The PDK used here is IHP SG13G2 with a modified .lib file: the timing, capacitance and power values were changed, while the .lef, .gds and wire RC files are unchanged. All results below are for the modified .lib, and differ from what the original PDK gives.

`src/rtl/timer_bank.sv`:
```
// timer_bank: CHANNELS independent programmable interval timers with per-channel
// period and mode (off / periodic / one-shot), a global pause, and registered outputs.
module timer_bank #(
    parameter int CHANNELS     = 4,
    parameter int WIDTH        = 25,
    parameter int RESET_PERIOD = 13500000,
    localparam int CW          = (CHANNELS > 1) ? $clog2(CHANNELS) : 1
) (
    input  logic                clk,
    input  logic                rst,
    input  logic                pause,
    input  logic                cfg_we,
    input  logic [CW-1:0]       cfg_ch,
    input  logic [WIDTH-1:0]    cfg_period,
    input  logic [1:0]          cfg_mode,
    output logic [CHANNELS-1:0] overflow,
    output logic [CHANNELS-1:0] toggle,
    output logic [CHANNELS-1:0] running
);

    typedef enum logic {IDLE = 1'b0, RUN = 1'b1} state_t;

    localparam logic [WIDTH-1:0] RST_PERIOD    = WIDTH'(RESET_PERIOD);
    localparam logic [WIDTH-1:0] ONE           = WIDTH'(1);
    localparam logic [1:0]       MODE_PERIODIC = 2'd1;
    localparam logic [1:0]       MODE_ONESHOT  = 2'd2;

    logic [WIDTH-1:0]    period_r  [CHANNELS];
    logic [WIDTH-1:0]    counter_r [CHANNELS];
    logic [1:0]          mode_r    [CHANNELS];
    state_t              state_r   [CHANNELS];
    logic [CHANNELS-1:0] wr_sel_s;

    // Modes 0 and 3 both park the channel; only 1 and 2 count.
    function automatic logic mode_runs(input logic [1:0] mode);
        return (mode == MODE_PERIODIC) || (mode == MODE_ONESHOT);
    endfunction

    // Decode the config write; out-of-range channel numbers match no channel.
    always_comb begin
        wr_sel_s = '0;
        for (int i = 0; i < CHANNELS; i++) begin
            if (cfg_we && (32'(cfg_ch) == 32'(i))) begin
                wr_sel_s[i] = 1'b1;
            end else begin
                wr_sel_s[i] = 1'b0;
            end
        end
    end

    // Per-channel counter, FSM and output flops; a write beats a same-cycle terminal count.
    always_ff @(posedge clk) begin
        for (int i = 0; i < CHANNELS; i++) begin
            if (rst) begin
                counter_r[i] <= '0;
                period_r[i]  <= RST_PERIOD;
                mode_r[i]    <= MODE_PERIODIC;
                state_r[i]   <= RUN;
                overflow[i]  <= 1'b0;
                toggle[i]    <= 1'b0;
                running[i]   <= 1'b1;
            end else if (wr_sel_s[i]) begin
                counter_r[i] <= '0;
                period_r[i]  <= cfg_period;
                mode_r[i]    <= cfg_mode;
                overflow[i]  <= 1'b0;
                if (mode_runs(cfg_mode)) begin
                    state_r[i] <= RUN;
                    running[i] <= 1'b1;
                end else begin
                    state_r[i] <= IDLE;
                    running[i] <= 1'b0;
                end
            end else begin
                case (state_r[i])
                    RUN: begin
                        if (pause) begin
                            overflow[i] <= 1'b0;
                        end else if (counter_r[i] == period_r[i]) begin
                            counter_r[i] <= '0;
                            overflow[i]  <= 1'b1;
                            toggle[i]    <= ~toggle[i];
                            if (mode_r[i] == MODE_ONESHOT) begin
                                state_r[i] <= IDLE;
                                running[i] <= 1'b0;
                            end else begin
                                state_r[i] <= RUN;
                                running[i] <= 1'b1;
                            end
                        end else begin
                            counter_r[i] <= counter_r[i] + ONE;
                            overflow[i]  <= 1'b0;
                        end
                    end
                    IDLE: begin
                        counter_r[i] <= '0;
                        overflow[i]  <= 1'b0;
                        running[i]   <= 1'b0;
                    end
                    default: begin
                        counter_r[i] <= '0;
                        overflow[i]  <= 1'b0;
                        state_r[i]   <= IDLE;
                        running[i]   <= 1'b0;
                    end
                endcase
            end
        end
    end

endmodule

```
`config.mk`:
```
export PLATFORM = ihp-sg13g2
export DESIGN_NAME = timer_bank
export DESIGN_NICKNAME = d
export VERILOG_FILES = /design/src/rtl/timer_bank.sv
export SDC_FILE = /design/constraint.sdc
export NUM_CORES = 1
export LEC_CHECK = 0
export ABC_AREA = 1
export BUFFER_PORTS_ARGS = -buffer_cell sg13g2_buf_2
export CORE_UTILIZATION = 40
export DETAILED_ROUTE_END_ITERATION = 16
export GPL_ROUTABILITY_DRIVEN = 0
export GPL_TIMING_DRIVEN = 0
export LIB_FILES = /design/modified/sg13g2_stdcell_typ_1p20V_25C.lib
export MAX_ROUTING_LAYER = Metal4
export PLACE_DENSITY = 0.58
export SKIP_LAST_GASP = 1
export SLEW_MARGIN = 20
export SYNTH_ARGS = -nofsm -noshare
export SYNTH_HDL_FRONTEND = slang
export SYNTH_SLANG_ARGS = --single-unit
```
`constraint.sdc`:
```
create_clock -name clk -period 3 [get_ports clk]
set_input_delay 0 -clock clk [delete_from_list [all_inputs] [get_ports clk]]
set_output_delay 0 -clock clk [all_outputs]
set_load 0.05 [all_outputs]
```
`ihp-sg13g2_excerpts/config.mk`:
```
# Excerpt of ihp-sg13g2/config.mk
# The design's config.mk overrides what is set with ?=.
export DONT_USE_CELLS += \
sg13g2_lgcp_1 \
sg13g2_sighold \
sg13g2_slgcp_1 \
sg13g2_dfrbp_2
export MIN_ROUTING_LAYER    ?= Metal2
export MAX_ROUTING_LAYER    ?= Metal5
```
`ihp-sg13g2_excerpts/tech.lef`:
```
# Excerpt of ihp-sg13g2/lef/sg13g2_tech.lef
LAYER Metal2
  TYPE ROUTING ;
  DIRECTION VERTICAL ;
  PITCH 0.48 ;
  WIDTH 0.20 ;
END Metal2
LAYER Metal3
  TYPE ROUTING ;
  DIRECTION HORIZONTAL ;
  PITCH 0.42 ;
  WIDTH 0.20 ;
END Metal3
LAYER Metal4
  TYPE ROUTING ;
  DIRECTION VERTICAL ;
  PITCH 0.48 ;
  WIDTH 0.20 ;
END Metal4
LAYER Metal5
  TYPE ROUTING ;
  DIRECTION HORIZONTAL ;
  PITCH 0.42 ;
  WIDTH 0.20 ;
END Metal5
# Excerpt of ihp-sg13g2/lef/sg13g2_stdcell.lef
SITE CoreSite
  CLASS CORE ;
  SIZE 0.48 BY 3.78 ;
END CoreSite
```
`ihp-sg13g2_excerpts/setRC.tcl`:
```
# Excerpt of ihp-sg13g2/setRC.tcl
# kohm/um and pF/um, for estimates until the routed wires are extracted.
set_layer_rc -layer Metal2 -resistance 2.53519E-03 -capacitance 1.69121E-04
set_layer_rc -layer Metal3 -resistance 1.54329E-03 -capacitance 1.82832E-04
set_layer_rc -layer Metal4 -resistance 6.31424E-04 -capacitance 1.66454E-04
set_layer_rc -layer Metal5 -resistance 6.84051E-04 -capacitance 8.57431E-05
set_wire_rc -signal -resistance 2.07259E-03 -capacitance 1.73072E-04
set_wire_rc -clock -resistance 2.48603E-03 -capacitance 1.44812E-04
```
`ihp-sg13g2_excerpts/modified/cells.lib`:
```
/* modified .lib (not the original values) */
/* Excerpt of the modified library that the flow read. Cells: for some kinds of gate, the type with
   the most instances after synthesis of run 1. It also covers part of the worst setup path after
   synthesis of run 1. Some of that path's arcs have their delay table, with only the index points
   near the path's slews and loads. The other tables are samples, cut to their first index points.
   Other cells, attributes and tables are omitted. */
/* /design/modified/sg13g2_stdcell_typ_1p20V_25C.lib (modified) */
library (sg13g2_stdcell_typ_1p20V_25C) {
  delay_model : table_lookup;
  capacitive_load_unit (1,pf);
  leakage_power_unit : "1pW";
  time_unit : "1ns";
  voltage_unit : "1V";
  nom_voltage : 1.2;
  power_lut_template (POWER_7x7ds1) {
    variable_1 : input_transition_time;
    variable_2 : total_output_net_capacitance;
  }
  lu_table_template (TIMING_DELAY_7x7ds1) {
    variable_1 : input_net_transition;
    variable_2 : total_output_net_capacitance;
  }
  power_lut_template (passive_POWER_7x1ds1) {
    variable_1 : input_transition_time;
  }
  cell (sg13g2_a21oi_1) {
    area : 9.072;
    pin (Y) {
      direction : "output";
      function : "!((A1*A2)+B1)";
      timing () {
        related_pin : "A1";
        timing_sense : negative_unate;
        timing_type : combinational;
        cell_rise (TIMING_DELAY_7x7ds1) {
          index_1 ("0.0186, 0.0966");
          index_2 ("0.001, 0.0234");
          values ( \
            "0.0262697, 0.100074", \
            "0.0406828, 0.118251" \
          );
        }
      }
    }
    pin (A1) {
      direction : "input";
      capacitance : 0.00268239;
      rise_capacitance : 0.00265747;
      fall_capacitance : 0.00270731;
    }
    pin (A2) {
      direction : "input";
      capacitance : 0.00271405;
      rise_capacitance : 0.00275528;
      fall_capacitance : 0.00267281;
    }
    pin (B1) {
      direction : "input";
      capacitance : 0.00256168;
      rise_capacitance : 0.00262443;
      fall_capacitance : 0.00249893;
    }
  }
  cell (sg13g2_a22oi_1) {
    area : 10.8486;
    cell_leakage_power : 247.18;
    pin (Y) {
      direction : "output";
      function : "!((A1*A2)+(B1*B2))";
      internal_power () {
        related_pin : "B2";
        rise_power (POWER_7x7ds1) {
          index_1 ("0.0186, 0.0966, 0.174");
          index_2 ("0.001, 0.0234, 0.039");
          values ( \
            "0.00222541, 0.00243555, 0.0024254", \
            "0.00199767, 0.00224109, 0.00229305", \
            "0.00204274, 0.0022244, 0.00221706" \
          );
        }
      }
    }
    pin (A1) {
      direction : "input";
      capacitance : 0.00276221;
      rise_capacitance : 0.00274171;
      fall_capacitance : 0.00278272;
    }
    pin (A2) {
      direction : "input";
      capacitance : 0.00275516;
      rise_capacitance : 0.00280088;
      fall_capacitance : 0.00270945;
    }
    pin (B1) {
      direction : "input";
      capacitance : 0.0027037;
      rise_capacitance : 0.00282579;
      fall_capacitance : 0.00258162;
    }
    pin (B2) {
      direction : "input";
      capacitance : 0.0026837;
      rise_capacitance : 0.00274012;
      fall_capacitance : 0.00262728;
    }
  }
  cell (sg13g2_and2_1) {
    area : 9.072;
    cell_leakage_power : 178.893;
    pin (X) {
      direction : "output";
      function : "(A*B)";
      timing () {
        related_pin : "A";
        timing_sense : positive_unate;
        timing_type : combinational;
        cell_rise (TIMING_DELAY_7x7ds1) {
          index_1 ("0.0186, 0.0966");
          index_2 ("0.001, 0.0234, 0.039");
          values ( \
            "0.0444193, 0.0905049, 0.119786", \
            "0.0659864, 0.112724, 0.141954" \
          );
        }
      }
    }
    pin (A) {
      direction : "input";
      capacitance : 0.00274596;
      rise_capacitance : 0.00274792;
      fall_capacitance : 0.002744;
    }
    pin (B) {
      direction : "input";
      capacitance : 0.00273901;
      rise_capacitance : 0.00279666;
      fall_capacitance : 0.00268136;
    }
  }
  cell (sg13g2_buf_1) {
    area : 7.2576;
    cell_leakage_power : 304.475;
    pin (X) {
      direction : "output";
      function : "A";
    }
    pin (A) {
      direction : "input";
      capacitance : 0.00208232;
      rise_capacitance : 0.00210931;
      fall_capacitance : 0.00205533;
    }
  }
  cell (sg13g2_buf_2) {
    area : 9.072;
    pin (X) {
      direction : "output";
      function : "A";
      timing () {
        related_pin : "A";
        timing_sense : positive_unate;
        timing_type : combinational;
        cell_rise (TIMING_DELAY_7x7ds1) {
          index_1 ("0.0186, 0.0966, 0.174");
          index_2 ("0.001, 0.0468, 0.078");
          values ( \
            "0.0465367, 0.104748, 0.141073", \
            "0.077612, 0.13672, 0.173005", \
            "0.0977184, 0.158056, 0.194397" \
          );
        }
      }
    }
    pin (A) {
      direction : "input";
      capacitance : 0.00240972;
      rise_capacitance : 0.00244996;
      fall_capacitance : 0.00236948;
    }
  }
  cell (sg13g2_dfrbpq_1) {
    area : 48.9888;
    cell_leakage_power : 694.302;
    pin (Q) {
      direction : "output";
      function : "IQ";
      timing () {
        related_pin : "CLK";
        timing_sense : non_unate;
        timing_type : rising_edge;
        cell_rise (TIMING_DELAY_7x7ds1) {
          index_1 ("0.0186, 0.0966");
          index_2 ("0.001, 0.0234");
          values ( \
            "0.118797, 0.168383", \
            "0.147351, 0.197374" \
          );
        }
      }
    }
    pin (CLK) {
      direction : "input";
      capacitance : 0.00213265;
      rise_capacitance : 0.0022864;
      fall_capacitance : 0.00195328;
      internal_power () {
        rise_power (passive_POWER_7x1ds1) {
          index_1 ("0.0186, 0.0966, 0.174");
          values ( \
            "0.0119305, 0.0115133, 0.0115419" \
          );
        }
      }
    }
    pin (D) {
      direction : "input";
      capacitance : 0.00109311;
      rise_capacitance : 0.00108534;
      fall_capacitance : 0.00110088;
    }
    pin (RESET_B) {
      direction : "input";
      capacitance : 0.00391673;
      rise_capacitance : 0.00392437;
      fall_capacitance : 0.00391035;
    }
    ff (IQ,IQN) {
      clear : "RESET_B'";
      clocked_on : "CLK";
      next_state : "D";
    }
  }
  cell (sg13g2_inv_1) {
    area : 5.4432;
    cell_leakage_power : 147.427;
    pin (Y) {
      direction : "output";
      function : "!(A)";
      timing () {
        related_pin : "A";
        timing_sense : negative_unate;
        timing_type : combinational;
        cell_fall (TIMING_DELAY_7x7ds1) {
          index_1 ("0.0186, 0.0966");
          index_2 ("0.001, 0.0234, 0.039");
          values ( \
            "0.0149129, 0.0541111, 0.079956", \
            "0.0297632, 0.0883875, 0.116612" \
          );
        }
      }
      internal_power () {
        related_pin : "A";
        rise_power (POWER_7x7ds1) {
          index_1 ("0.0186, 0.0966");
          index_2 ("0.001, 0.0234, 0.039");
          values ( \
            "0.00153355, 0.00197206, 0.00196603", \
            "0.0015331, 0.00172796, 0.00180539" \
          );
        }
      }
    }
    pin (A) {
      direction : "input";
      capacitance : 0.0026954;
      rise_capacitance : 0.00274405;
      fall_capacitance : 0.00264677;
    }
  }
  cell (sg13g2_nand2_1) {
    area : 7.2576;
    cell_leakage_power : 231.55;
    pin (Y) {
      direction : "output";
      function : "!(A*B)";
    }
    pin (A) {
      direction : "input";
      capacitance : 0.00222217;
      rise_capacitance : 0.00225428;
      fall_capacitance : 0.00219005;
    }
    pin (B) {
      direction : "input";
      capacitance : 0.00229315;
      rise_capacitance : 0.00238394;
      fall_capacitance : 0.00220235;
    }
  }
  cell (sg13g2_nand3_1) {
    area : 9.072;
    pin (Y) {
      direction : "output";
      function : "!(A*B*C)";
      timing () {
        related_pin : "B";
        timing_sense : negative_unate;
        timing_type : combinational;
        cell_fall (TIMING_DELAY_7x7ds1) {
          index_1 ("0.0186, 0.0966");
          index_2 ("0.001, 0.0234");
          values ( \
            "0.043185, 0.152801", \
            "0.0642337, 0.180683" \
          );
        }
      }
    }
    pin (A) {
      direction : "input";
      capacitance : 0.00221742;
      rise_capacitance : 0.00224512;
      fall_capacitance : 0.00218973;
    }
    pin (B) {
      direction : "input";
      capacitance : 0.00231731;
      rise_capacitance : 0.00239848;
      fall_capacitance : 0.00223613;
    }
    pin (C) {
      direction : "input";
      capacitance : 0.00229396;
      rise_capacitance : 0.00238719;
      fall_capacitance : 0.00220073;
    }
  }
  cell (sg13g2_nor2_1) {
    area : 7.2576;
    cell_leakage_power : 208.138;
    pin (Y) {
      direction : "output";
      function : "!(A+B)";
      timing () {
        related_pin : "B";
        timing_sense : negative_unate;
        timing_type : combinational;
        cell_rise (TIMING_DELAY_7x7ds1) {
          index_1 ("0.0186, 0.0966, 0.174");
          index_2 ("0.001, 0.0234, 0.039");
          values ( \
            "0.0311905, 0.147738, 0.22702", \
            "0.0513201, 0.178805, 0.258175", \
            "0.0621933, 0.208075, 0.288578" \
          );
        }
      }
    }
    pin (A) {
      direction : "input";
      capacitance : 0.00301027;
      rise_capacitance : 0.00298206;
      fall_capacitance : 0.00303849;
    }
    pin (B) {
      direction : "input";
      capacitance : 0.00288987;
      rise_capacitance : 0.00296284;
      fall_capacitance : 0.00281689;
    }
  }
  cell (sg13g2_o21ai_1) {
    area : 9.072;
    cell_leakage_power : 170.964;
    pin (Y) {
      direction : "output";
      function : "!((A1+A2)*B1)";
      timing () {
        related_pin : "A1";
        timing_sense : negative_unate;
        timing_type : combinational;
        cell_rise (TIMING_DELAY_7x7ds1) {
          index_1 ("0.0186, 0.0966, 0.174");
          index_2 ("0.001, 0.0234, 0.039");
          values ( \
            "0.046789, 0.156539, 0.231689", \
            "0.0667438, 0.179222, 0.25457", \
            "0.0797188, 0.198635, 0.274259" \
          );
        }
      }
    }
    pin (A1) {
      direction : "input";
      capacitance : 0.00266352;
      rise_capacitance : 0.0027367;
      fall_capacitance : 0.00259035;
    }
    pin (A2) {
      direction : "input";
      capacitance : 0.00263907;
      rise_capacitance : 0.00278676;
      fall_capacitance : 0.00249139;
    }
    pin (B1) {
      direction : "input";
      capacitance : 0.00253561;
      rise_capacitance : 0.0026067;
      fall_capacitance : 0.00246452;
    }
  }
  cell (sg13g2_or4_1) {
    area : 14.5152;
    cell_leakage_power : 187.405;
    pin (X) {
      direction : "output";
      function : "(A+B+C+D)";
      timing () {
        related_pin : "D";
        timing_sense : positive_unate;
        timing_type : combinational;
        cell_fall (TIMING_DELAY_7x7ds1) {
          index_1 ("0.0186, 0.0966");
          index_2 ("0.001, 0.0234");
          values ( \
            "0.07458, 0.120543", \
            "0.0882853, 0.134436" \
          );
        }
      }
    }
    pin (A) {
      direction : "input";
      capacitance : 0.00209616;
      rise_capacitance : 0.00210683;
      fall_capacitance : 0.00208549;
    }
    pin (B) {
      direction : "input";
      capacitance : 0.00202269;
      rise_capacitance : 0.00205112;
      fall_capacitance : 0.00199427;
    }
    pin (C) {
      direction : "input";
      capacitance : 0.00199616;
      rise_capacitance : 0.00203745;
      fall_capacitance : 0.00195487;
    }
    pin (D) {
      direction : "input";
      capacitance : 0.00192965;
      rise_capacitance : 0.00201412;
      fall_capacitance : 0.00184519;
    }
  }
  cell (sg13g2_tiehi) {
    area : 7.2576;
    cell_leakage_power : 155.617;
    pin (L_HI) {
      direction : "output";
      function : "1";
    }
  }
  cell (sg13g2_xnor2_1) {
    area : 14.5152;
    cell_leakage_power : 498.604;
    pin (Y) {
      direction : "output";
      function : "!(A^B)";
      timing () {
        related_pin : "A";
        timing_sense : non_unate;
        timing_type : combinational;
        cell_rise (TIMING_DELAY_7x7ds1) {
          index_1 ("0.0186, 0.0966, 0.174");
          index_2 ("0.001, 0.0234");
          values ( \
            "0.0310058, 0.106257", \
            "0.0467045, 0.124592", \
            "0.0564569, 0.140429" \
          );
        }
      }
    }
    pin (A) {
      direction : "input";
      capacitance : 0.00618397;
      rise_capacitance : 0.00622048;
      fall_capacitance : 0.00614746;
    }
    pin (B) {
      direction : "input";
      capacitance : 0.00559714;
      rise_capacitance : 0.00562057;
      fall_capacitance : 0.00557371;
    }
  }
}
```
The following results are with the modified .lib, not the original.
# == Word-level counts from Yosys, hierarchy flattened ==
# Memories as Yosys holds them, arrays and structs flattened.
# Index checks and enable logic that the tools add are counted.
# totals
output_inout_bits,12
ramBits,212
ff_bits,12
mem_count,4
# mem_list
memory,words,word_bits,read_ports,rd_ports_with_merged_regs,wr,line,text
counter_r,4,25,4,0,4,29,logic [WIDTH-1:0] counter_r [CHANNELS];
period_r,4,25,4,0,4,28,logic [WIDTH-1:0] period_r [CHANNELS];
mode_r,4,2,4,0,4,30,logic [1:0] mode_r [CHANNELS];
state_r,4,1,4,0,4,31,state_t state_r [CHANNELS];
# op_classes
n_mux,224
n_reduce_logical,18
n_eq_ne,21
bitwise,53
add_sub_neg,4
# ops
operator,count
25-bit 2-to-1 mux,20
1-bit 2-to-1 mux,192
25-bit by 1-bit adder with 25-bit output (second input constant),4
25-bit == test,4
1-bit OR,40
1-bit case mux with 2 select lines,8
4-bit AND reduction,4
2-bit == test (second input constant),7
1-bit inverter,13
3-bit by 2-bit != test with 1-bit output (second input constant),4
3-bit != test (second input constant),4
2-bit 2-to-1 mux,4
2-bit AND reduction,4
2-bit OR reduction,4
2-bit by 1-bit == test with 1-bit output (second input constant),2
1-bit logical AND,4
2-bit zero test,1
1-bit logical OR,1

# == Logic depth before layout (Yosys ltp) ==
# Gate-level depths: netlist of run 1.
# logic_depth
word_depth,10
mapped_depth,22

# == Worst setup path before layout of run 1 ==
# Ideal clock, no wire load.
# synth_timing
path_type,register -> register
start,mem counter_r[3][1]
end,mem counter_r[3][22]
path_buffers,7
t_arrival_ps,1356
required_ps,2913
period_less_slack_ps,1442
stages_incl_launch_ff,21
setup_slack_ps,1558
path_cell_list,dfrbpq_1 -> buf_2 -> nand3_1 -> buf_2 -> or4_1 -> buf_2 -> or4_1 -> buf_2 -> or4_1 -> buf_2 -> or4_1 -> buf_2 -> or4_1 -> or4_1 -> buf_1 -> nor2_1 -> inv_1 -> nor2_1 -> nor2_1 -> a21oi_1 -> inv_1
# synth_lines
element,line
start: declaration,29

# == The excerpt's cells in the synthesized netlist of run 1 ==
# synth_cell_usage
cell,count,total_area_um2
inv_1,323,1758.2
dfrbpq_1,224,10973.5
nand2_1,148,1074.1
a22oi_1,123,1334.4
nor2_1,85,616.9
o21ai_1,75,680.4
xnor2_1,69,1001.5
buf_1,38,275.8
a21oi_1,34,308.4
nand3_1,32,290.3
and2_1,11,99.8
buf_2,9,81.6
or4_1,8,116.1
tiehi,1,7.3
types not in the excerpt (18),148,1723.7
all cells,1328,20342.0

# == Slew, load and delay along the worst setup path after synthesis of run 1 ==
# Ideal clock, no wire load.
# synth_path_start
path_type,register -> register
launch_clock_arrival_ns,0.0000
# synth_arcs
cell,arc,edges,input_slew_ns,output_load_pF,arc_delay_ns,out_arrival_ns
dfrbpq_1,CLK to Q,rise to rise,0.0000,0.0024,0.1152,0.1152
buf_2,A to X,rise to rise,0.0173,0.0198,0.0700,0.1852
nand3_1,B to Y,rise to fall,0.0428,0.0024,0.0566,0.2417
buf_2,A to X,fall to fall,0.0403,0.0124,0.0719,0.3136
or4_1,D to X,fall to fall,0.0274,0.0024,0.0789,0.3925
buf_2,A to X,fall to fall,0.0212,0.0124,0.0645,0.4570
or4_1,D to X,fall to fall,0.0269,0.0024,0.0788,0.5358
buf_2,A to X,fall to fall,0.0212,0.0126,0.0646,0.6004
or4_1,D to X,fall to fall,0.0270,0.0024,0.0789,0.6793
buf_2,A to X,fall to fall,0.0212,0.0126,0.0646,0.7439
or4_1,D to X,fall to fall,0.0270,0.0024,0.0789,0.8228
buf_2,A to X,fall to fall,0.0212,0.0093,0.0610,0.8838
or4_1,D to X,fall to fall,0.0232,0.0068,0.0874,0.9711
or4_1,D to X,fall to fall,0.0288,0.0021,0.0785,1.0497
buf_1,A to X,fall to fall,0.0207,0.0095,0.0619,1.1116
nor2_1,B to Y,fall to rise,0.0325,0.0079,0.0715,1.1831
inv_1,A to Y,rise to fall,0.0750,0.0050,0.0352,1.2182
nor2_1,B to Y,fall to rise,0.0244,0.0052,0.0548,1.2730
nor2_1,B to Y,rise to fall,0.0548,0.0027,0.0322,1.3053
a21oi_1,A1 to Y,fall to rise,0.0256,0.0027,0.0334,1.3386
inv_1,A to Y,rise to fall,0.0282,0.0011,0.0169,1.3555
# synth_path_end
t_arrival_ns,1.3555
required_ns,2.9134
setup_slack_ns,1.5579

The following results are with the modified .lib, not the original.
==> out/results.ini, run 1 <==
[yosys]
synth_top_area_cell = dfrbpq_1
yosys.area.top_type_share = 0.5394
ys_ff_latch = 224
synth.most_common_cell = inv_1
postSynthAreaPerCell_um2 = 15.32
synth_area_leaders = dfrbpq_1 (54%), inv_1 (8.6%), a22oi_1 (6.6%)
synth_sequential_area_ratio = 0.5394
synth_common_cells = inv_1 (323), dfrbpq_1 (224), nand2_1 (148), a22oi_1 (123), nor2_1 (85)
syn_inst = 1328
synth_warnings = 1
synth_cell_types = 32
synthFlopType = dfrbpq_1
synthesis.area_um2 = 20350

[cells_and_area]
area_growth_pct = 20.29
drive_gt1_frac = 0.07164
fill_cells = 2940
seq_area_um2 = 10970
antenna_cells = 0
nets = 1724
multi_input_area_um2 = 7209

[power_and_ir_drop]
switchingPower_mw = 1.013
p_leak_nw = 4436
sw_frac_of_total = 0.1518
power.density_nw_per_um2 = 272.6
seq_power_share = 0.662
peakVddDrop_mv = 12.46
power_frac_comb = 0.047
power.internal_mw = 5.653
clock_power_share = 0.291

[critical_path]
required_ps = 3150
crit_type = input pin to flip-flop
worstPathMaxFanout = 8
start_kind = input pin
critPathCaptureType = flip-flop
cp.arrival_ps = 1870

[sta]
finalMaxSlewViolations = 0
fmax_mhz = 583.2
maxSlewHeadroom = 0.8304
rsz0062_at_grt = false
drv_fanout = 0
min_period_ps = 1715
hold_viol = 0
fin_tns_setup_ps = 0
setup_violations = 0
final.period_utilization = 0.5715
finClkSkew_ps = 5.406
tightest_slew_ps = 425.1
setup_slack_ps = 1285

[grt]
grt_pass1_vias = 9165
grt_overflow = 0
grt_max_degree = 9
grt_pass1_wl_um = 62480
grt_usage = 0.1100
grt_antenna_before_repair = 0

[clock_network]
cts_tree = done
cts_resized = 0
cts_buffer_depth = 3
root_buffer = buf_8
cts_buffers = 33
cts_max_level = 2
clk_latency_ps = 240
clkTransAtPathRegs_ps = 20
cts.sinks = 224

[detailed_routing]
viasPerCell = 5.320
vias = 8985
detail_route.wl_per_cell_um = 24.45
drt_iter0_markers = 392
drt_pass1_iterations = 4
drc = 0
wl_um = 41290
ant_nets = 0

[die]
coreArea_um2 = 50210
io_pins = 45
die_w_um = 260.5
die_area_um2 = 67880
start_util = 0.4053
fp-row-count = 59
die_h_um = 260.5
taps = 0

[run]
cap_violations = 0

[placed_design]
dp_hpwl_um = 32000
dp_slack_ps = 1362
port_buffers = 43

[run_status]
status = complete, no violations

[worst_hold_path]
hp-class = input pin to flip-flop

==> power groups by stage <==
stage / combinational [mW] / sequential [mW] / clock [mW]
6_report: 0.314 / 4.42 / 1.94
5_1_grt: 0.361 / 4.42 / 2.06
4_1_cts: 0.312 / 4.42 / 1.96
3_5_place_dp: 0.291 / 4.44 / 0
3_3_place_gp: 0.279 / 4.44 / 0
2_1_floorplan: 0.174 / 4.44 / 0
==> metrics by stage <==
step / util / total power, mW / hold WS [ps] / cell area [um2] / std cells
final: 0.4875 / 6.671 / 11.85 / 24470 / 1689
after global routing: 0.4875 / 6.845 / 3.655 / 24470 / 1689
after CTS: 0.4875 / 6.690 / 2.603 / 24470 / 1689
after detailed placement: 0.4497 / 4.736 / 176.6 / 22580 / 1625
after global placement: 0.4453 / 4.723 / 177.3 / 22360 / 1594
after floorplan: - / 4.611 / 68.98 / 21970 / 1551
==> worst paths after layout <==
kind	end	start	slack [ps]	cells past startpoint
max reg2reg	counter_r[2][19]	counter_r[2][19]	1360	12
min	period_r[1][11]	cfg_period[11]	10	3
max	counter_r[2][19]	rst	1290	22
min reg2reg	mode_r[3][0]	mode_r[3][0]	210	2
==> sequential cells by signal, summed over array words and instances, names as in the netlist <==
signal     count
mode_r         8
period_r     100
state_r        4
toggle         4
overflow       4
counter_r    100
running        4
==> layout by cell type (no fill, tap or decap), types with 22 or more instances in the layout <==
cell type	instances
inv_1	323
dfrbpq_1	224
tiehi	224
nand2_1	148
a22oi_1	123
nor2_1	85
o21ai_1	75
xnor2_1	69
buf_1	69
buf_2	52
a21oi_1	34
nand3_1	32
dlygate4sd3_1	31
buf_16	28
xor2_1	25
nor3_1	24
nand4_1	22
==> logic make-up (layout without fill, tap and decap cells) <==
family                    after synthesis  after routing  synth area share
AOI/OAI and AO/OA                     236            236            0.1169
xor gates and xnor gates               94             94           0.06707
buffers and inverters                 373            511            0.1061
DFF                                   224            224            0.5394
other                                   1            224         0.0003568
and+or+nand+nor                       400            400            0.1702
==> worst max-delay path, stage by stage <==
cell,delay [ps]
dlygate4sd3_1,290
buf_2,70
buf_1,160
inv_1,170
nand4_1,70
buf_2,80
buf_1,140
nand2_2,70
inv_1,40
nand2_1,70
nor2_1,100
nand2_1,80
inv_1,40
nand2_1,60
nor2_1,80
inv_1,50
nor2_2,60
and2_1,80
and2_1,70
a21oi_1,50
a22oi_1,40
inv_1,20
==> routing by layer <==
| metal | routed length (um) | GRT usage | vias to the layer above |
|---|---|---|---|
| Metal1 | - | - | 4907 |
| Metal2 | 22450 | 0.1992 | 3958 |
| Metal5 | 0 | - | - |
| Metal3 | 17960 | 0.1261 | 120 |
| Metal4 | 886 | 0 | 0 |
==> what timing repair did <==
action	in CTS	in global routing
hold buffers	31	0
endpoints found under the hold margin	93	0
setup buffers	0	0
==> cell type report <==
cell class	instances	share of cell area
buffer	48	0.01557
clock buffer	33	0.05671
inverter	325	0.07258
multi-input combinational	730	0.2945
sequential	224	0.4484
tie	224	0.06642
timing repair buffer	105	0.04582
Note: power is estimated with default switching activity, not from simulation.
==> run 2, diff against run 1 <==
--- a/config.mk
+++ b/config.mk
@@ -13,7 +13,7 @@
 export GPL_TIMING_DRIVEN = 0
 export LIB_FILES = /design/modified/sg13g2_stdcell_typ_1p20V_25C.lib
 export MAX_ROUTING_LAYER = Metal4
-export PLACE_DENSITY = 0.58
+export PLACE_DENSITY = 0.6
 export SKIP_LAST_GASP = 1
 export SLEW_MARGIN = 20
 export SYNTH_ARGS = -nofsm -noshare
==> constraint.sdc (replaced) <==
create_clock -name clk -period 1.5 [get_ports clk]
set_input_delay 0 -clock clk [delete_from_list [all_inputs] [get_ports clk]]
set_output_delay 0 -clock clk [all_outputs]
set_load 0.05 [all_outputs]
The following results are with the modified .lib, not the original.
==> run 2 against run 1 <==
Against the previous run: wire length grew 0.71%; combinational power grew 110%; die area is the same; cell area grew 1.8%; global-route usage grew 0.081 points; power grew 100%; first-iteration DRC count grew 18%; clock power grew 99%; critical path type is now flip-flop to flip-flop; largest cell class unchanged; highest routed layer unchanged.
==> out/results.ini, run 2 (synthesized netlist as in run 1, its figures left out) <==
[run_status]
status = complete, no violations

[clock_network]
cts_tree = done
cts_buffers = 33  ; unchanged
clk_latency_ps = 240  ; about the same
clkTransAtPathRegs_ps = 20  ; about the same
root_buffer = buf_8
cts_max_level = 2  ; unchanged
cts_buffer_depth = 3  ; unchanged
cts.sinks = 224  ; unchanged

[grt]
grt_max_degree = 9  ; unchanged
grt_overflow = 0  ; unchanged
grt_pass1_wl_um = 63230  ; +1.2%
grt_antenna_before_repair = 0  ; unchanged
grt_pass1_vias = 9312  ; +1.6%
grt_usage = 0.1108  ; +0.0008141

[sta]
hold-worst-slack_ps = 32.17  ; +20.31 ps
hold_viol = 0  ; unchanged
finalMaxSlewViolations = 0  ; unchanged
setup_violations = 0  ; unchanged
maxSlewHeadroom = 0.8747  ; +0.04425
final.period_utilization = 0.9840
min_period_ps = 1476
tightest_slew_ps = 314.2  ; -111.0 ps
fmax_mhz = 677.5
finClkSkew_ps = 11.48  ; +6.079 ps
drv_fanout = 0  ; unchanged
rsz0062_at_grt = true

[detailed_routing]
wl_metal3_um = 17060  ; -5.0%
drt_iter0_markers = 462  ; +18%
wl_metal2_um = 23060  ; +2.7%
highest_layer = Metal4
wl_um = 41580  ; +0.71%
metal4_length_um = 1459  ; +65%
drt_pass1_iterations = 5  ; +1
detail_route.wl_per_cell_um = 23.98  ; -1.9%
vias = 9217  ; +2.6%
drc = 0  ; unchanged
viasPerCell = 5.315  ; about the same
ant_nets = 0  ; unchanged

[die]
die_w_um = 260.5  ; unchanged
die_area_um2 = 67880  ; unchanged
io_pins = 45  ; unchanged
taps = 0  ; unchanged
fp-row-count = 59  ; unchanged
start_util = 0.4053  ; unchanged
coreArea_um2 = 50210  ; unchanged
die_h_um = 260.5  ; unchanged

[cells_and_area]
reg.largest.list = counter_r: 100 flops, period_r: 100 flops, mode_r: 8 flops
finalNonFillerCells = 1734  ; +2.7%
antenna_cells = 0  ; unchanged
area_growth_pct = 22.45
drive_gt1_frac = 0.09343  ; +0.02179
nets = 1769  ; +2.6%
fill_cells = 2937  ; -0.10%
final_common_cell = inv_1
final_cell_mix = inv_1 (317), tiehi (224), dfrbpq_1 (207)

[critical_path]
r2r_start = counter_r[1][5]
startpoint = counter_r[1][5]
critPathCaptureType = flip-flop
crit_type = flip-flop to flip-flop
rr_worst_depth = 19  ; +7
required_ps = 1660  ; -1490 ps
worstPathMaxFanout = 4  ; -4
start_kind = flip-flop
cp.arrival_ps = 1630  ; -240 ps

[power_and_ir_drop]
power.density_nw_per_um2 = 536.1  ; +97%
p_leak_nw = 4360  ; -1.7%
peakVddDrop_mv = 7.549  ; -39%

[placed_design]
port_buffers = 43  ; unchanged
placedCellCount = 1625  ; unchanged
dp_hpwl_um = 32100  ; +0.32%

[worst_hold_path]
hold_depth = 4  ; +1
hp-class = input pin to flip-flop
hold_start = pause

[run]
cap_violations = 0  ; unchanged

## run 2: final timing paths
path | slack, ps | to
min | 30 | overflow[0]
min reg2reg | 210 | mode_r[1][0]
max | 20 | counter_r[1][24]
max reg2reg | 20 | counter_r[1][24]
## run 2: final cells by class
cell class              instances  area, um2  area share
inverters                     325       1791     0.07188
repair buffers                156       1495     0.06001
flip-flops and latches        224      11000      0.4417
plain buffers                  42      315.7     0.01267
clock buffers                  33       1388     0.05571
multi-input cells             730       7294      0.2928
tie cells                     224       1626     0.06525
## run 2: where the power goes
group | switching, mW | internal [mW]
Combinational | 0.443 | 0.203
Sequential | 0.0757 | 8.77
Clock | 1.50 | 2.36
Total | 2.02 | 11.3
## run 2: worst max-delay path, cell delays in order (launching register included)
cell	delay [ps]
dfrbpq_2	150
inv_2	20
nor3_2	100
nand4_1	110
buf_4	80
nor2b_2	70
nand3_1	90
nand2b_2	110
nor2_2	60
nand2_2	60
nor2_2	80
nand2_2	60
nor2_2	60
nand2_2	50
nor2_2	70
nand2_2	60
nor2_2	60
a21oi_1	40
o21ai_1	30
inv_1	20
## run 2: layer usage
layer   GRT usage  vias to the layer above
Metal4   0.001335                        0
Metal1          -                     5001
Metal2     0.2074                     4027
Metal3     0.1208                      189
Metal5          -                        -
## run 2: stage by stage
step / instance area, um2 / setup TNS (ps) / worst slack, ps / utilization / total power [mW]
floorplan: 21970 / 0 / 57.90 / - / 9.222
global placement: 22360 / -358.2 / -74.92 / 0.4453 / 9.441
detailed placement: 22580 / -2288 / -138.9 / 0.4497 / 9.470
CTS: 24490 / -20.15 / -20.15 / 0.4878 / 13.38
global route: 24910 / -330.6 / -95.20 / 0.4962 / 13.74
finish: 24910 / 0 / 24.05 / 0.4962 / 13.36
## run 2: what timing repair did
action,in CTS,in global routing
endpoints found under the hold margin,98,0
pin swaps,2,22
gates resized for setup,8,36
endpoints found under the setup margin,26,36
hold buffers,29,0
setup buffers,4,49
==> run 3, diff against run 2 <==
--- a/config.mk
+++ b/config.mk
@@ -13,7 +13,7 @@
 export GPL_TIMING_DRIVEN = 0
 export LIB_FILES = /design/modified/sg13g2_stdcell_typ_1p20V_25C.lib
 export MAX_ROUTING_LAYER = Metal4
-export PLACE_DENSITY = 0.6
+export PLACE_DENSITY = 0.58
 export SKIP_LAST_GASP = 1
 export SLEW_MARGIN = 20
 export SYNTH_ARGS = -nofsm -noshare
==> constraint.sdc (replaced) <==
create_clock -name clk -period 1.6 [get_ports clk]
set_input_delay 0 -clock clk [delete_from_list [all_inputs] [get_ports clk]]
set_output_delay 0 -clock clk [all_outputs]
set_load 0.05 [all_outputs]
The following results are with the modified .lib, not the original.
==> run 3 against run 2 <==
Against the previous run: register-to-register slack improved by 70 ps; combinational power fell by 9.0%; critical path depth is 2 lower; largest cell class unchanged; cell area decreased by 0.95%; sequential power shrank 6.3%; hold slack worse by 14 ps; non-clock buffer count fell by 29; wire length decreased by 0.29%; global-route usage decreased by 0.081 points; sequential share of layout area grew 0.36 points; power is 6.5% lower.
==> out/results.ini, run 3 (synthesized netlist as in run 1, its figures left out) <==
[sta]
finalMaxSlewViolations = 0  ; unchanged
setup_slack_ps = 97.73  ; +73.67 ps
hold_viol = 0  ; unchanged
tightest_slew_ps = 344.3  ; +30.13 ps
drv_fanout = 0  ; unchanged
finClkSkew_ps = 4.466  ; -7.019 ps
min_period_ps = 1502  ; +26.33 ps
fmax_mhz = 665.7  ; -1.8%
setup_violations = 0  ; unchanged
final.period_utilization = 0.9389  ; -0.04504
rsz0062_at_grt = true
maxSlewHeadroom = 0.8627  ; -0.01202
hold-worst-slack_ps = 18.42  ; -13.75 ps

[critical_path]
r2r_start = counter_r[3][0]
cp.arrival_ps = 1640  ; about the same
start_kind = flip-flop
rr_worst_depth = 17  ; -2
crit_type = flip-flop to flip-flop
cp.depth = 17  ; -2
critPathCaptureType = flip-flop
ff2ff_setup_slack_ps = 100  ; +70 ps
required_ps = 1740  ; +80 ps
regToRegEndpoint = counter_r[3][23]
cp_slowest_cell = dfrbpq_1
crit_family = simple AND/OR/NAND/NOR gates
crit_path_end = counter_r[3][23]
worstPathMaxFanout = 6  ; +2
crit_buf_inv = 6  ; +3
worstPathCellList = nand3_1 > buf_2 > or4_1 > buf_2 > or4_1 > buf_2 > or4_1 > buf_2 > or4_1 > buf_2 > or4_1 > or4_1 > nor2_2 > inv_1 > nor2_1 > nand2_1 > a22oi_1
worst_path_most_repeated_cell = or4_1
startpoint = counter_r[3][0]
slowest_delay_ps = 190  ; +40 ps

[cells_and_area]
final_cell_mix = inv_1 (319), tiehi (224), dfrbpq_1 (215)
drive_gt1_frac = 0.08563  ; -0.007795
final_common_cell = inv_1
reg.largest.list = counter_r: 100 flops, period_r: 100 flops, mode_r: 8 flops
area_growth_pct = 21.29
fill_cells = 2945  ; +0.27%
antenna_cells = 0  ; unchanged
nets = 1740  ; -1.6%

[grt]
grt_antenna_before_repair = 0  ; unchanged
grt_usage = 0.1100  ; -0.0008141
grt_pass1_vias = 9173  ; -1.5%
grt_pass1_wl_um = 62530  ; -1.1%
grt_max_degree = 9  ; unchanged
grt_overflow = 0  ; unchanged

[die]
start_util = 0.4053  ; unchanged
coreArea_um2 = 50210  ; unchanged
die_area_um2 = 67880  ; unchanged
fp-row-count = 59  ; unchanged
io_pins = 45  ; unchanged
die_w_um = 260.5  ; unchanged
die_h_um = 260.5  ; unchanged
taps = 0  ; unchanged

[clock_network]
cts_buffer_depth = 3  ; unchanged
cts_tree = done
root_buffer = buf_8
clkTransAtPathRegs_ps = 20  ; about the same
clk_latency_ps = 230  ; about the same
cts.sinks = 224  ; unchanged
cts_max_level = 2  ; unchanged
cts_buffers = 33  ; unchanged

[detailed_routing]
vias = 9020  ; -2.1%
ant_nets = 0  ; unchanged
wl_um = 41460  ; -0.29%
viasPerCell = 5.290  ; -0.47%
drt_iter0_markers = 416  ; -10%
drc = 0  ; unchanged
drt_pass1_iterations = 4  ; -1
detail_route.wl_per_cell_um = 24.32  ; +1.4%

[run]
cap_violations = 0  ; unchanged

[power_and_ir_drop]
p_leak_nw = 4397  ; +0.87%
power.density_nw_per_um2 = 506.2  ; -5.6%
peakVddDrop_mv = 23.01  ; +200%

[placed_design]
port_buffers = 43  ; unchanged
dp_hpwl_um = 32000  ; -0.32%
dp_slack_ps = -37.77  ; +101.1 ps

[worst_hold_path]
hold_start = cfg_period[11]
hp-class = input pin to flip-flop

[run_status]
status = complete, no violations

## run 3: cell type report
class | count | area, um2 | area share
buffer | 44 | 348.4 | 0.01412
inverter | 325 | 1784 | 0.07227
tie | 224 | 1626 | 0.06588
sequential | 224 | 10990 | 0.4453
multi-input combinational | 730 | 7270 | 0.2946
timing repair buffer | 125 | 1272 | 0.05154
clock buffer | 33 | 1388 | 0.05625
## run 3: worst register-to-register path, delay by kind of cell (launching register included)
family                 cells  stage delay [ps]
and+or+nand+nor           10              800
buffers and inverters      6              390
DFF                        1              190
AOI/OAI and AO/OA          1               40
## run 3: worst min path at each step
| stage | depth (start not counted) | endpoint | slack (ps) |
|---|---|---|---|
| 2_1_floorplan | 2 | mode_r[1][1] | 70 |
| 5_1_grt | 3 | period_r[1][11] | 4 |
| 3_3_place_gp | 3 | mode_r[1][1] | 180 |
| 3_5_place_dp | 3 | mode_r[2][1] | 180 |
| 4_1_cts | 3 | period_r[1][11] | 3 |
| 6_report | 3 | period_r[1][11] | 20 |
## run 3: layer usage
| layer | vias to the layer above | share of wire | wire length, um | GRT usage |
|---|---|---|---|---|
| Metal1 | 4944 | - | - | - |
| Metal2 | 3942 | 0.55 | 22610 | 0.1992 |
| Metal3 | 134 | 0.43 | 18020 | 0.1261 |
| Metal4 | 0 | 0.020 | 831 | 0 |
| Metal5 | - | 0 | 0 | - |
## run 3: power by group
part           switching [mW]  internal (mW)
clock                    1.40           2.21
sequential             0.0746           8.21
combinational           0.406          0.183
total                    1.88           10.6
## run 3: timing repair
action	in CTS	in global routing
endpoints found under the hold margin	93	0
endpoints found under the setup margin	7	21
hold buffers	31	0
gates resized for setup	2	24
pin swaps	1	11
setup buffers	2	18
## run 3: through the flow
| stage | TNS [ps] | instances | util | power (mW) | instance area, um2 |
|---|---|---|---|---|---|
| after global routing | -60.30 | 1705 | 0.4915 | 12.84 | 24680 |
| final | 0 | 1705 | 0.4915 | 12.49 | 24680 |
| after CTS | 0 | 1691 | 0.4882 | 12.54 | 24510 |
| after detailed placement | -77.09 | 1625 | 0.4497 | 8.879 | 22580 |
| after global placement | 0 | 1594 | 0.4453 | 8.854 | 22360 |
| after floorplan | 0 | 1551 | - | 8.645 | 21970 |
